**src/rtl/ram_loader.sv**
```systemverilog
// ram_loader: start-triggered load sequencer. Routes the first DATA_WORDS
// stream words to the data RAM and the next WEIGHT_WORDS to the weight RAM
// through ram_mux, then raises a sticky load_done.
module ram_loader #(
  parameter int unsigned DATA_WIDTH   = 8,
  parameter int unsigned DATA_WORDS   = 64,
  parameter int unsigned WEIGHT_WORDS = 54,
  parameter logic        MODE_DATA    = 1'b0,
  parameter logic        MODE_WEIGHT  = 1'b1
) (
  input  logic                  clk,
  input  logic                  rst_n,
  input  logic                  start,
  input  logic                  in_valid,
  input  logic [DATA_WIDTH-1:0] in_data,
  output logic                  in_ready,
  output logic                  mode,
  output logic                  ram_en,
  output logic [DATA_WIDTH-1:0] ram_wdata,
  output logic                  load_done
);

  localparam int unsigned MAX_WORDS = (DATA_WORDS > WEIGHT_WORDS) ? DATA_WORDS : WEIGHT_WORDS;
  localparam int unsigned CW        = $clog2(MAX_WORDS + 1);
  localparam logic [CW-1:0] DATA_LAST   = CW'(DATA_WORDS - 1);
  localparam logic [CW-1:0] WEIGHT_LAST = CW'(WEIGHT_WORDS - 1);

  typedef enum logic [1:0] {
    IDLE,
    LOAD_DATA,
    LOAD_WEIGHT,
    DONE
  } state_e;

  state_e                state_q;
  logic [CW-1:0]         cnt_q;
  logic                  mode_q;
  logic                  ram_en_q;
  logic [DATA_WIDTH-1:0] wdata_q;
  logic                  done_q;
  logic                  xfer;

  // Ready depends on state only; a transfer needs both sides.
  always_comb begin
    in_ready = (state_q == LOAD_DATA) || (state_q == LOAD_WEIGHT);
    xfer     = in_ready && in_valid;
  end

  // Sequencer FSM with registered RAM-side outputs.
  always_ff @(posedge clk or negedge rst_n) begin
    if (!rst_n) begin
      state_q  <= IDLE;
      cnt_q    <= '0;
      mode_q   <= MODE_DATA;
      ram_en_q <= 1'b0;
      wdata_q  <= '0;
      done_q   <= 1'b0;
    end else begin
      ram_en_q <= 1'b0;
      if (xfer) begin
        ram_en_q <= 1'b1;
        wdata_q  <= in_data;
      end
      case (state_q)
        IDLE: begin
          if (start) state_q <= LOAD_DATA;
        end
        LOAD_DATA: begin
          if (xfer) begin
            mode_q <= MODE_DATA;
            if (cnt_q == DATA_LAST) begin
              cnt_q   <= '0;
              state_q <= LOAD_WEIGHT;
            end else begin
              cnt_q <= cnt_q + 1'b1;
            end
          end
        end
        LOAD_WEIGHT: begin
          if (xfer) begin
            mode_q <= MODE_WEIGHT;
            if (cnt_q == WEIGHT_LAST) begin
              cnt_q   <= '0;
              done_q  <= 1'b1;
              state_q <= DONE;
            end else begin
              cnt_q <= cnt_q + 1'b1;
            end
          end
        end
        default: begin
          state_q <= DONE;
        end
      endcase
    end
  end

  assign mode      = mode_q;
  assign ram_en    = ram_en_q;
  assign ram_wdata = wdata_q;
  assign load_done = done_q;

endmodule

```
**config.mk**
```make
export PLATFORM = asap7
export DESIGN_NAME = ram_loader
export DESIGN_NICKNAME = d
export VERILOG_FILES = /design/src/rtl/ram_loader.sv
export SDC_FILE = /design/constraint.sdc
export NUM_CORES = 1
export LEC_CHECK = 0
export BUFFER_PORTS_ARGS = -buffer_cell BUFx3_ASAP7_75t_R
export CORE_MARGIN = 1
export CORE_UTILIZATION = 54
export CORNER = BC
export DETAILED_ROUTE_END_ITERATION = 8
export PLACE_DENSITY = 0.79
export SLEW_MARGIN = 20
export SYNTH_ARGS = -nofsm -noshare
export SYNTH_HDL_FRONTEND = slang
export SYNTH_SLANG_ARGS = --single-unit
```
**constraint.sdc**
```tcl
# times in ps, capacitances in fF
create_clock -name clk -period 200 [get_ports clk]
set_clock_uncertainty 5 [all_clocks]
set_input_delay 20 -clock clk [delete_from_list [all_inputs] [get_ports clk]]
set_output_delay 20 -clock clk [all_outputs]
set_load 1 [all_outputs]
```
==> results.md, run 1 <==
- Status: complete, no violations
- Max Slew Vio Count: 0
- Drt first pass iters: 2
- Vias in the first global route: 1059
- Die height: 7.19 um
- RSZ-0062 raised after global routing: false
- Number of I/O port buffers: 23
- Final core occ: 0.784
- Count of cell types in the netlist: 25
- CP startpoint kind: register
- Ys Warns: 1
- DRT iter0 DRCs: 3
- Grt ovf: 0
- Area delta synth->final: 34.4%
- Min Clock Period, post-route: 187 ps
- Fill cells: 125
- Worst setup EP type: register
- Crit Path Max Fanout: 11
- Longest Clk Path Bufs: 2
- Leakage: 9.71 nW
- Clock Sinks: 20
- Post-cts resize count: 0
- Worst hold slack: 4.22 ps
- Critical Path RT: 228 ps
- Via density: 5.59
- Arrival @ worst endpoint: 215 ps
- Antenna cells: 0
- Vias: 1073
- Root Driver: BUFx2
- First-pass GRT wire length: 450 um
- Post-route cell area: 19.5 sq um
- Core ar.: 24.9 sq um
- Placed cell area: 18.4 sq um
- Final period utilization: 0.935
- Largest net degree at the start of global routing: 21
- Die area: 51.7 sq um
- Worst Hold Class: in2async
- Flops & latches, synth: 20
- Place WS: 15.9 ps
- Final Wtd Congestion: 0.511
- I/O pin total: 24
- CTS tree: done
- Avg Inst Size Synth: 0.147 sq um
- Fmax: 5.35 GHz
- Setup violations, final: 0
- Setup_tns: 0 ps
- Worst slew pin tran: 67.2 ps
- Row count: 18
- Kind of critical path: reg2reg
- DIE WIDTH: 7.19 um
- Most common library cell in the layout ignoring fill and taps: BUFx3
- Share of layout cells above drive strength 1: 0.346
- Worst skew pair latency: 34 ps
- DR DRC count: 0
- Placed insts: 178
- Critical path's slowest cell: DFFASRHQNx1
- Worst VDD drop: 16.7 mV
- Most frequent cells in the layout: BUFx3 (29), DFFASRHQNx1 (20), TIEHIx1 (20), INVx1 (16), BUFx2 (13)
- Synthesized area: 14.5 sq um
- Reg clk slew, reported paths: 25 ps
- Delay-heaviest family, CP: flip-flops
- Worst-path cell chain: XNOR2x1 -> INVx2 -> NAND2x1 -> BUFx3 -> OR3x1 -> AO32x1
- Slew HR: 0.790
- Initial Util: 0.583
- Worst path max stage delay: 57 ps
- Final wirelength: 257 um
- Wire per inst: 1.34 um
- Power, Total: 0.628 mW
- Nets: 169
- Max-Cap Viols: 0
- Routed Antenna Nets: 0
- Hold Violations, Final: 0
- Post-Syn Instances: 99
- Sequential area share after synthesis: 0.522
- Final Non-Filler Cells: 192
- Buf+Inv Stages, Crit Path: 2
- DP HPWL: 193 um
- Tot GR Track Use: 0.0687
- Setup ws final: 12.9 ps
- Max H-tree Level: 1
- TritonCTS buffer count: 3
- Power Density: 32200 mW/mm^2
## Yosys cell counts
| master | count | share of area |
|---|---|---|
| INVx1 | 16 | 0.048 |
| NOR2x1 | 3 | 0.018 |
| XOR2x2 | 2 | 0.022 |
| OR3x1 | 7 | 0.042 |
| AO32x1 | 1 | 0.0080 |
| OR5x1 | 1 | 0.0080 |
| OA211x2 | 1 | 0.0080 |
| AND2x2 | 2 | 0.012 |
| XNOR2x1 | 1 | 0.012 |
| INVx2 | 2 | 0.0080 |
| TIEHIx1 | 1 | 0.0030 |
| AND5x1 | 1 | 0.0080 |
| XNOR2x2 | 2 | 0.022 |
| BUFx2 | 1 | 0.0050 |
| BUFx6f | 2 | 0.020 |
| AOI221x1 | 1 | 0.014 |
| AND3x1 | 11 | 0.066 |
| BUFx3 | 2 | 0.012 |
| OAI21x1 | 1 | 0.0080 |
| OR4x1 | 3 | 0.021 |
| OR2x2 | 1 | 0.0060 |
| NAND2x1 | 4 | 0.024 |
| DFFASRHQNx1 | 20 | 0.52 |
| AND2x4 | 1 | 0.010 |
| AO21x1 | 12 | 0.072 |
## report_power, final
| group | switching (mW) | internal [mW] | leakage [nW] | total, mW |
|---|---|---|---|---|
| logic | 0.130 | 0.164 | 7.09 | 0.294 |
| clock network | 0.0452 | 0.0429 | 0.283 | 0.0881 |
| registers | 0.0349 | 0.211 | 2.34 | 0.246 |
## routing by layer
| metal | track usage | up-vias | routed length [um] |
|---|---|---|---|
| M6 | 0 | 0 | 0 |
| M7 | 0 | - | 0 |
| M3 | 0.136 | 75 | 121 |
| M4 | 0.0238 | 22 | 26 |
| M2 | 0.149 | 561 | 93 |
| M1 | - | 415 | - |
| M5 | 0.0293 | 0 | 16 |
## cells by family after synthesis
logic type | count (synthesis) | share of synthesized area
compound gates | 16 | 0.110
xor+xnor | 5 | 0.0562
buf+inv | 23 | 0.0933
flops | 20 | 0.522
other cells | 1 | 0.00301
simple gates | 34 | 0.216
## layout make-up
cell class,instances,area [sq um],area share
clock buffers,4,0.394,0.0201
inverters,18,0.816,0.0418
multi-input cells,55,5.55,0.284
flip-flops and latches,20,7.58,0.388
well taps,36,1.05,0.0537
tie cells,20,0.875,0.0448
repair buffers,39,3.27,0.167
## worst min-delay path: cells and delay by family
kind	cells	cell delay, ps
buffers and inverters	3	50
## final timing paths
kind / startpoint / end / slack [ps] / cells after the start
max in group asynchronous: rst_n / cnt_q[4] / 167 / 3
hold / removal: rst_n / state_q[1] / 4 / 3
setup / recovery: state_q[1] / cnt_q[6] / 13 / 6
hold reg to reg: load_done / load_done / 42 / 2
min in group clk: in_valid / ram_wdata[7] / 8 / 3
setup reg to reg: state_q[1] / cnt_q[6] / 13 / 6
## state kept, by name, indices dropped and copies added (netlist names)
signal and count:
ram_wdata 8, cnt_q 7, load_done 1, ram_en 1, state_q 2, mode 1
## what timing repair did
item / CTS / global route
hold buffers: 10 / 0
hold endpoints to repair: 28 / 0
setup buffers: 0 / 0
Note: power is estimated with default switching activity, not from simulation.
==> inputs of run 2 (changes only) <==
--- a/config.mk
+++ b/config.mk
@@ -7,10 +7,10 @@
 export LEC_CHECK = 0
 export BUFFER_PORTS_ARGS = -buffer_cell BUFx3_ASAP7_75t_R
 export CORE_MARGIN = 1
-export CORE_UTILIZATION = 54
+export CORE_UTILIZATION = 25
 export CORNER = BC
 export DETAILED_ROUTE_END_ITERATION = 8
-export PLACE_DENSITY = 0.79
+export PLACE_DENSITY = 0.44
 export SLEW_MARGIN = 20
 export SYNTH_ARGS = -nofsm -noshare
 export SYNTH_HDL_FRONTEND = slang
==> run 2 against run 1 <==
Sequential cell count did not move. Register-to-register slack about the same. Sequential power hardly changed. Count of clock-buffer cells in the layout is 1 lower. Utilization down 42 points. Worst setup slack improved by 0.12 ps. Via count shrank 1.4%. Global-route usage shrank 2.9 points. Largest cell class unchanged.
==> results.md, run 2 (synthesis gave the netlist of run 1 again) <==
- Power Density: 30800 mW/mm^2 (was 32200 mW/mm^2)
- Wire per inst: 1.38 um (was 1.34 um)
- Worst path max stage delay: 57 ps (about the same)
- Status: complete, no violations (unchanged)
- Worst-path cell chain: XNOR2x1 -> INVx2 -> NAND2x1 -> BUFx3 -> OR3x1 -> AO32x1 (unchanged)
- Setup ws final: 13.0 ps (was 12.9 ps)
- Max-Cap Viols: 0 (unchanged)
- Worst setup EP type: register (unchanged)
- Worst skew pair latency: 36 ps (was 34 ps)
- First-pass GRT wire length: 456 um (was 450 um)
- Grt ovf: 0 (unchanged)
- Seq pwr share: 0.400 (was 0.391)
- Place WS: 15.7 ps (was 15.9 ps)
- Logic pwr share: 0.476 (was 0.468)
- DIE WIDTH: 9.63 um (was 7.19 um)
- Final wirelength: 290 um (was 257 um)
- Hold Violations, Final: 0 (unchanged)
- Hold Buf Count CTS: 10 (unchanged)
- DR DRC count: 0 (unchanged)
- Worst slew pin tran: 66.2 ps (was 67.2 ps)
- RSZ-0062 raised after global routing: false (unchanged)
- Clock Sinks: 20 (unchanged)
- Fmax: 5.35 GHz (about the same)
- Setup_tns: 0 ps (unchanged)
- I/O pin total: 24 (unchanged)
- Postcts setup bufs: 0 (unchanged)
- Kind of critical path: reg2reg (unchanged)
- Final Wtd Congestion: 0.500 (was 0.511)
- Nets: 169 (unchanged)
- Vias: 1058 (was 1073)
- Die area: 92.6 sq um (was 51.7 sq um)
- Antenna cells: 0 (unchanged)
- Worst hold slack: 4.77 ps (was 4.22 ps)
- Max reg flops: 8 (unchanged)
- Drt first pass iters: 3 (was 2)
- Root Driver: BUFx2 (unchanged)
- Share of power burned in the clock network: 0.124 (was 0.140)
- Max Slew Vio Count: 0 (unchanged)
- Slew HR: 0.793 (was 0.790)
- Critical path's slowest cell: DFFASRHQNx1 (unchanged)
- Row count: 27 (was 18)
- Setup violations, final: 0 (unchanged)
- CP startpoint kind: register (unchanged)
- TritonCTS buffer count: 3 (unchanged)
- Net Switching: 0.217 mW (was 0.210 mW)
- Tot GR Track Use: 0.0396 (was 0.0687)
- Post-cts resize count: 0 (unchanged)
- Initial Util: 0.264 (was 0.583)
- Via density: 5.04 (was 5.59)
- Worst VDD drop: 3.95 mV (was 16.7 mV)
- Critical Path RT: 229 ps (was 228 ps)
- Share of layout cells above drive strength 1: 0.346 (unchanged)
- Longest Clk Path Bufs: 2 (unchanged)
- Fill cells: 265 (was 125)
- Internal: 0.399 mW (was 0.418 mW)
- Die height: 9.63 um (was 7.19 um)
- Routed Antenna Nets: 0 (unchanged)
- Post-route cell area: 20.0 sq um (was 19.5 sq um)
- Switching Share: 0.352 (was 0.335)
- Most common library cell in the layout ignoring fill and taps: BUFx3 (unchanged)
- Arrival @ worst endpoint: 216 ps (was 215 ps)
- Final period utilization: 0.935 (about the same)
- Most frequent cells in the layout: BUFx3 (29), DFFASRHQNx1 (20), TIEHIx1 (20), INVx1 (16), BUFx2 (13) (unchanged)
- Placed cell area: 18.9 sq um (was 18.4 sq um)
- Area delta synth->final: 37.3% (was 34.4%)
- Leakage: 9.61 nW (was 9.71 nW)
- Largest net degree at the start of global routing: 21 (unchanged)
- Crit Path Max Fanout: 11 (unchanged)
- Reg clk slew, reported paths: 29 ps (was 25 ps)
- Min Clock Period, post-route: 187 ps (about the same)
- Worst Hold Class: in2async (unchanged)
- DRT iter0 DRCs: 25 (was 3)
- CTS tree: done (unchanged)
- Max H-tree Level: 1 (unchanged)
- DP HPWL: 219 um (was 193 um)
- Core ar.: 55.1 sq um (was 24.9 sq um)
- Number of I/O port buffers: 23 (unchanged)
- Vias in the first global route: 1012 (was 1059)
run 2: layout make-up:
cell class | count | area [sq um] | area share
tap | 54 | 1.57 | 0.0789
timing repair buffer | 39 | 3.27 | 0.164
tie | 20 | 0.875 | 0.0438
sequential | 20 | 7.58 | 0.380
clock inverter | 1 | 0.0729 | 0.00365
multi-input combinational | 55 | 5.55 | 0.278
inverter | 18 | 0.816 | 0.0409
clock buffer | 3 | 0.219 | 0.0110
run 2: through the flow:
step	cells	total power [mW]	util
finish	210	0.615	0.362
global route	210	0.639	0.362
CTS	210	0.621	0.362
detailed placement	196	0.542	0.344
global placement	196	0.542	0.344
floorplan	118	0.468	-
run 2: per-layer routing:
layer | up-vias | track usage | share of wire | wire length [um]
M7 | - | 0 | 0 | 0
M5 | 0 | 0.00710 | 0.021 | 6
M3 | 46 | 0.0779 | 0.48 | 139
M4 | 10 | 0.0204 | 0.097 | 28
M2 | 587 | 0.0880 | 0.40 | 115
M6 | 0 | 0 | 0 | 0
M1 | 415 | - | - | -
run 2: final timing paths:
kind	slack, ps	from	endpoint	cells after the start
worst min-delay path	5	rst_n	ram_wdata[5]	3
max in group asynchronous	168	rst_n	cnt_q[1]	3
worst min register to register	41	state_q[1]	state_q[1]	1
worst max register to register	13	state_q[1]	cnt_q[6]	6
min in group clk	7	in_valid	ram_wdata[6]	3
worst max-delay path	13	state_q[1]	cnt_q[6]	6
run 2: power by group through the flow:
| stage | combinational, mW | sequential [mW] | clock, mW |
|---|---|---|---|
| CTS | 0.296 | 0.247 | 0.0775 |
| global placement | 0.291 | 0.252 | 0 |
| global route | 0.308 | 0.250 | 0.0811 |
| floorplan | 0.215 | 0.253 | 0 |
| detailed placement | 0.291 | 0.251 | 0 |
| finish | 0.293 | 0.246 | 0.0763 |
run 2: worst max-delay path, delay by kind of cell, from the launching register on:
family	cells	cell delay, ps
flip-flops	1	57
buffers and inverters	2	42
AND/OR/NAND/NOR	2	33
XOR/XNOR	1	25
AO/OA/AOI/OAI	1	21
==> inputs of run 3 (changes only) <==
--- a/config.mk
+++ b/config.mk
@@ -6,11 +6,14 @@
 export NUM_CORES = 1
 export LEC_CHECK = 0
 export BUFFER_PORTS_ARGS = -buffer_cell BUFx3_ASAP7_75t_R
+export CELL_PAD_IN_SITES_DETAIL_PLACEMENT = 1
+export CELL_PAD_IN_SITES_GLOBAL_PLACEMENT = 1
 export CORE_MARGIN = 1
 export CORE_UTILIZATION = 25
 export CORNER = BC
 export DETAILED_ROUTE_END_ITERATION = 8
-export PLACE_DENSITY = 0.44
+export MAX_ROUTING_LAYER = M5
+export PLACE_DENSITY = 0.51
 export SLEW_MARGIN = 20
 export SYNTH_ARGS = -nofsm -noshare
 export SYNTH_HDL_FRONTEND = slang
==> run 3 against run 2 <==
Worst hold slack gained 1.0 ps. Largest power group unchanged. Sequential power is essentially flat. Utilization grew 0.34 points. Die area is the same.
==> results.md, run 3 (synthesis gave the netlist of run 1 again) <==
- Routed Antenna Nets: 0 (unchanged)
- Area delta synth->final: 38.6% (was 37.3%)
- Internal: 0.422 mW (was 0.399 mW)
- Most frequent CP cell: BUFx3
- Status: complete, no violations (unchanged)
- Vias: 1061 (was 1058)
- Root Driver: BUFx2 (unchanged)
- Largest net degree at the start of global routing: 21 (unchanged)
- Arrival @ worst endpoint: 164 ps (was 216 ps)
- Worst VDD drop: 4.19 mV (was 3.95 mV)
- Hold Violations, Final: 0 (unchanged)
- Wire per inst: 1.53 um (was 1.38 um)
- Row count: 27 (unchanged)
- Initial Util: 0.264 (unchanged)
- Worst path max stage delay: 57 ps (about the same)
- Net Switching: 0.218 mW (was 0.217 mW)
- Worst-path cell chain: XNOR2x1 -> INVx2 -> BUFx3 -> BUFx3 (was XNOR2x1 -> INVx2 -> NAND2x1 -> BUFx3 -> OR3x1 -> AO32x1)
- Setup violations, final: 0 (unchanged)
- Worst setup EP type: output pin (was register)
- Fmax: 5.29 GHz (was 5.35 GHz)
- RSZ-0062 raised after global routing: false (unchanged)
- Kind of critical path: reg2out (was reg2reg)
- Max Slew Vio Count: 0 (unchanged)
- Via density: 5.03 (was 5.04)
- Buf+Inv Stages, Crit Path: 3 (was 2)
- Most frequent cells in the layout: BUFx3 (30), DFFASRHQNx1 (20), TIEHIx1 (20), INVx1 (16), BUFx2 (13) (was BUFx3 (29), DFFASRHQNx1 (20), TIEHIx1 (20), INVx1 (16), BUFx2 (13))
- Nets: 170 (was 169)
- Vias in the first global route: 1106 (was 1012)
- Die area: 92.6 sq um (unchanged)
- Tot GR Track Use: 0.0594 (was 0.0396)
- CP startpoint kind: register (unchanged)
- Seq pwr share: 0.384 (was 0.400)
- TritonCTS buffer count: 3 (unchanged)
- Switching Share: 0.340 (was 0.352)
- Longest Clk Path Bufs: 2 (unchanged)
- Final period utilization: 0.945 (was 0.935)
- Delay-heaviest family, CP: flip-flops (unchanged)
- I/O pin total: 24 (unchanged)
- Max reg flops: 8 (unchanged)
- Max H-tree Level: 1 (unchanged)
- Worst skew pair latency: 35 ps (was 36 ps)
- DRT iter0 DRCs: 13 (was 25)
- Share of power burned in the clock network: 0.145 (was 0.124)
- Setup_tns: 0 ps (unchanged)
- Max-Cap Viols: 0 (unchanged)
- Final wirelength: 322 um (was 290 um)
- Final Wtd Congestion: 0.556 (was 0.500)
- Critical path's slowest cell: DFFASRHQNx1 (unchanged)
- Final Non-Filler Cells: 211 (was 210)
- Power Density: 31700 mW/mm^2 (was 30800 mW/mm^2)
- Min Clock Period, post-route: 189 ps (was 187 ps)
- Antenna cells: 0 (unchanged)
- Crit Path Max Fanout: 9 (was 11)
- CTS tree: done (unchanged)
- Share of layout cells above drive strength 1: 0.350 (was 0.346)
- First-pass GRT wire length: 523 um (was 456 um)
- Leakage: 9.82 nW (was 9.61 nW)
- Worst Hold Class: in2async (unchanged)
- DR DRC count: 0 (unchanged)
- DP HPWL: 242 um (was 219 um)
- Drt first pass iters: 2 (was 3)
- Grt ovf: 0 (unchanged)
- Logic pwr share: 0.471 (was 0.476)
- Post-cts resize count: 0 (unchanged)
- DIE WIDTH: 9.63 um (unchanged)
- Critical Path RT: 175 ps (was 229 ps)
- Core ar.: 55.1 sq um (unchanged)
- Clock Sinks: 20 (unchanged)
- Worst slew pin tran: 67.4 ps (was 66.2 ps)
- Reg clk slew, reported paths: 28 ps (was 29 ps)
- Number of I/O port buffers: 23 (unchanged)
- Fill cells: 343 (was 265)
- Placed insts: 197 (was 196)
- Slew HR: 0.789 (was 0.793)
- Die height: 9.63 um (unchanged)
- Most common library cell in the layout ignoring fill and taps: BUFx3 (unchanged)
run 3: changes by cell type in the layout (fill, tap and decap cells not counted):
cell	previous run	this run
INVx3	1	0
BUFx8	0	1
BUFx3	29	30
run 3: path summary, 6_finish.rpt:
| path | start | end | slack [ps] | cells after the start |
|---|---|---|---|---|
| setup / recovery | state_q[1] | in_ready | 11 | 4 |
| hold / removal | rst_n | cnt_q[3] | 6 | 3 |
| setup reg to reg | state_q[1] | cnt_q[6] | 24 | 6 |
| hold reg to reg | state_q[1] | state_q[1] | 42 | 1 |
| max in group asynchronous | rst_n | ram_wdata[0] | 166 | 3 |
| min in group clk | in_valid | ram_wdata[7] | 8 | 3 |
run 3: power by group through the flow:
stage / registers, mW / clock network, mW / logic, mW
6_report: 0.246 / 0.0928 / 0.301
5_1_grt: 0.249 / 0.0987 / 0.315
3_3_place_gp: 0.251 / 0 / 0.297
3_5_place_dp: 0.251 / 0 / 0.297
4_1_cts: 0.247 / 0.0941 / 0.303
2_1_floorplan: 0.253 / 0 / 0.215
run 3: tightest hold or removal path, stage by stage:
cell and delay, ps:
BUFx2 10, BUFx3 11, BUFx2 33
run 3: routing by layer:
| layer | global-route usage | wire [um] |
|---|---|---|
| M2 | 0.0973 | 132 |
| M3 | 0.100 | 167 |
| M4 | 0.0131 | 17 |
| M5 | 0.00899 | 5 |
| M6 | - | 0 |
| M7 | - | 0 |
run 3: metrics by stage:
stage | hold slack (ps) | instance area, sq um | setup WS (ps) | utilization | total power, mW
3_3_place_gp | 19.0 | 19.0 | 30.1 | 0.345 | 0.548
4_1_cts | 7.82 | 20.1 | 9.55 | 0.366 | 0.644
6_report | 5.77 | 20.1 | 11.1 | 0.366 | 0.639
3_5_place_dp | 19.5 | 19.0 | 27.5 | 0.345 | 0.548
5_1_grt | 6.91 | 20.1 | 5.18 | 0.366 | 0.663
2_1_floorplan | -1.90 | 15.4 | 15.4 | - | 0.468
run 3: final cells by class:
type	count	area, sq um	area share
multi-input cells	55	5.55	0.276
well taps	54	1.57	0.0781
inverters	18	0.816	0.0405
repair buffers	40	3.35	0.166
clock buffers	4	0.394	0.0195
flip-flops and latches	20	7.58	0.376
tie cells	20	0.875	0.0434
run 3: timing repair:
item,in CTS,in global routing
setup buffers,0,0
endpoints found under the hold margin,28,0
hold buffers,10,0
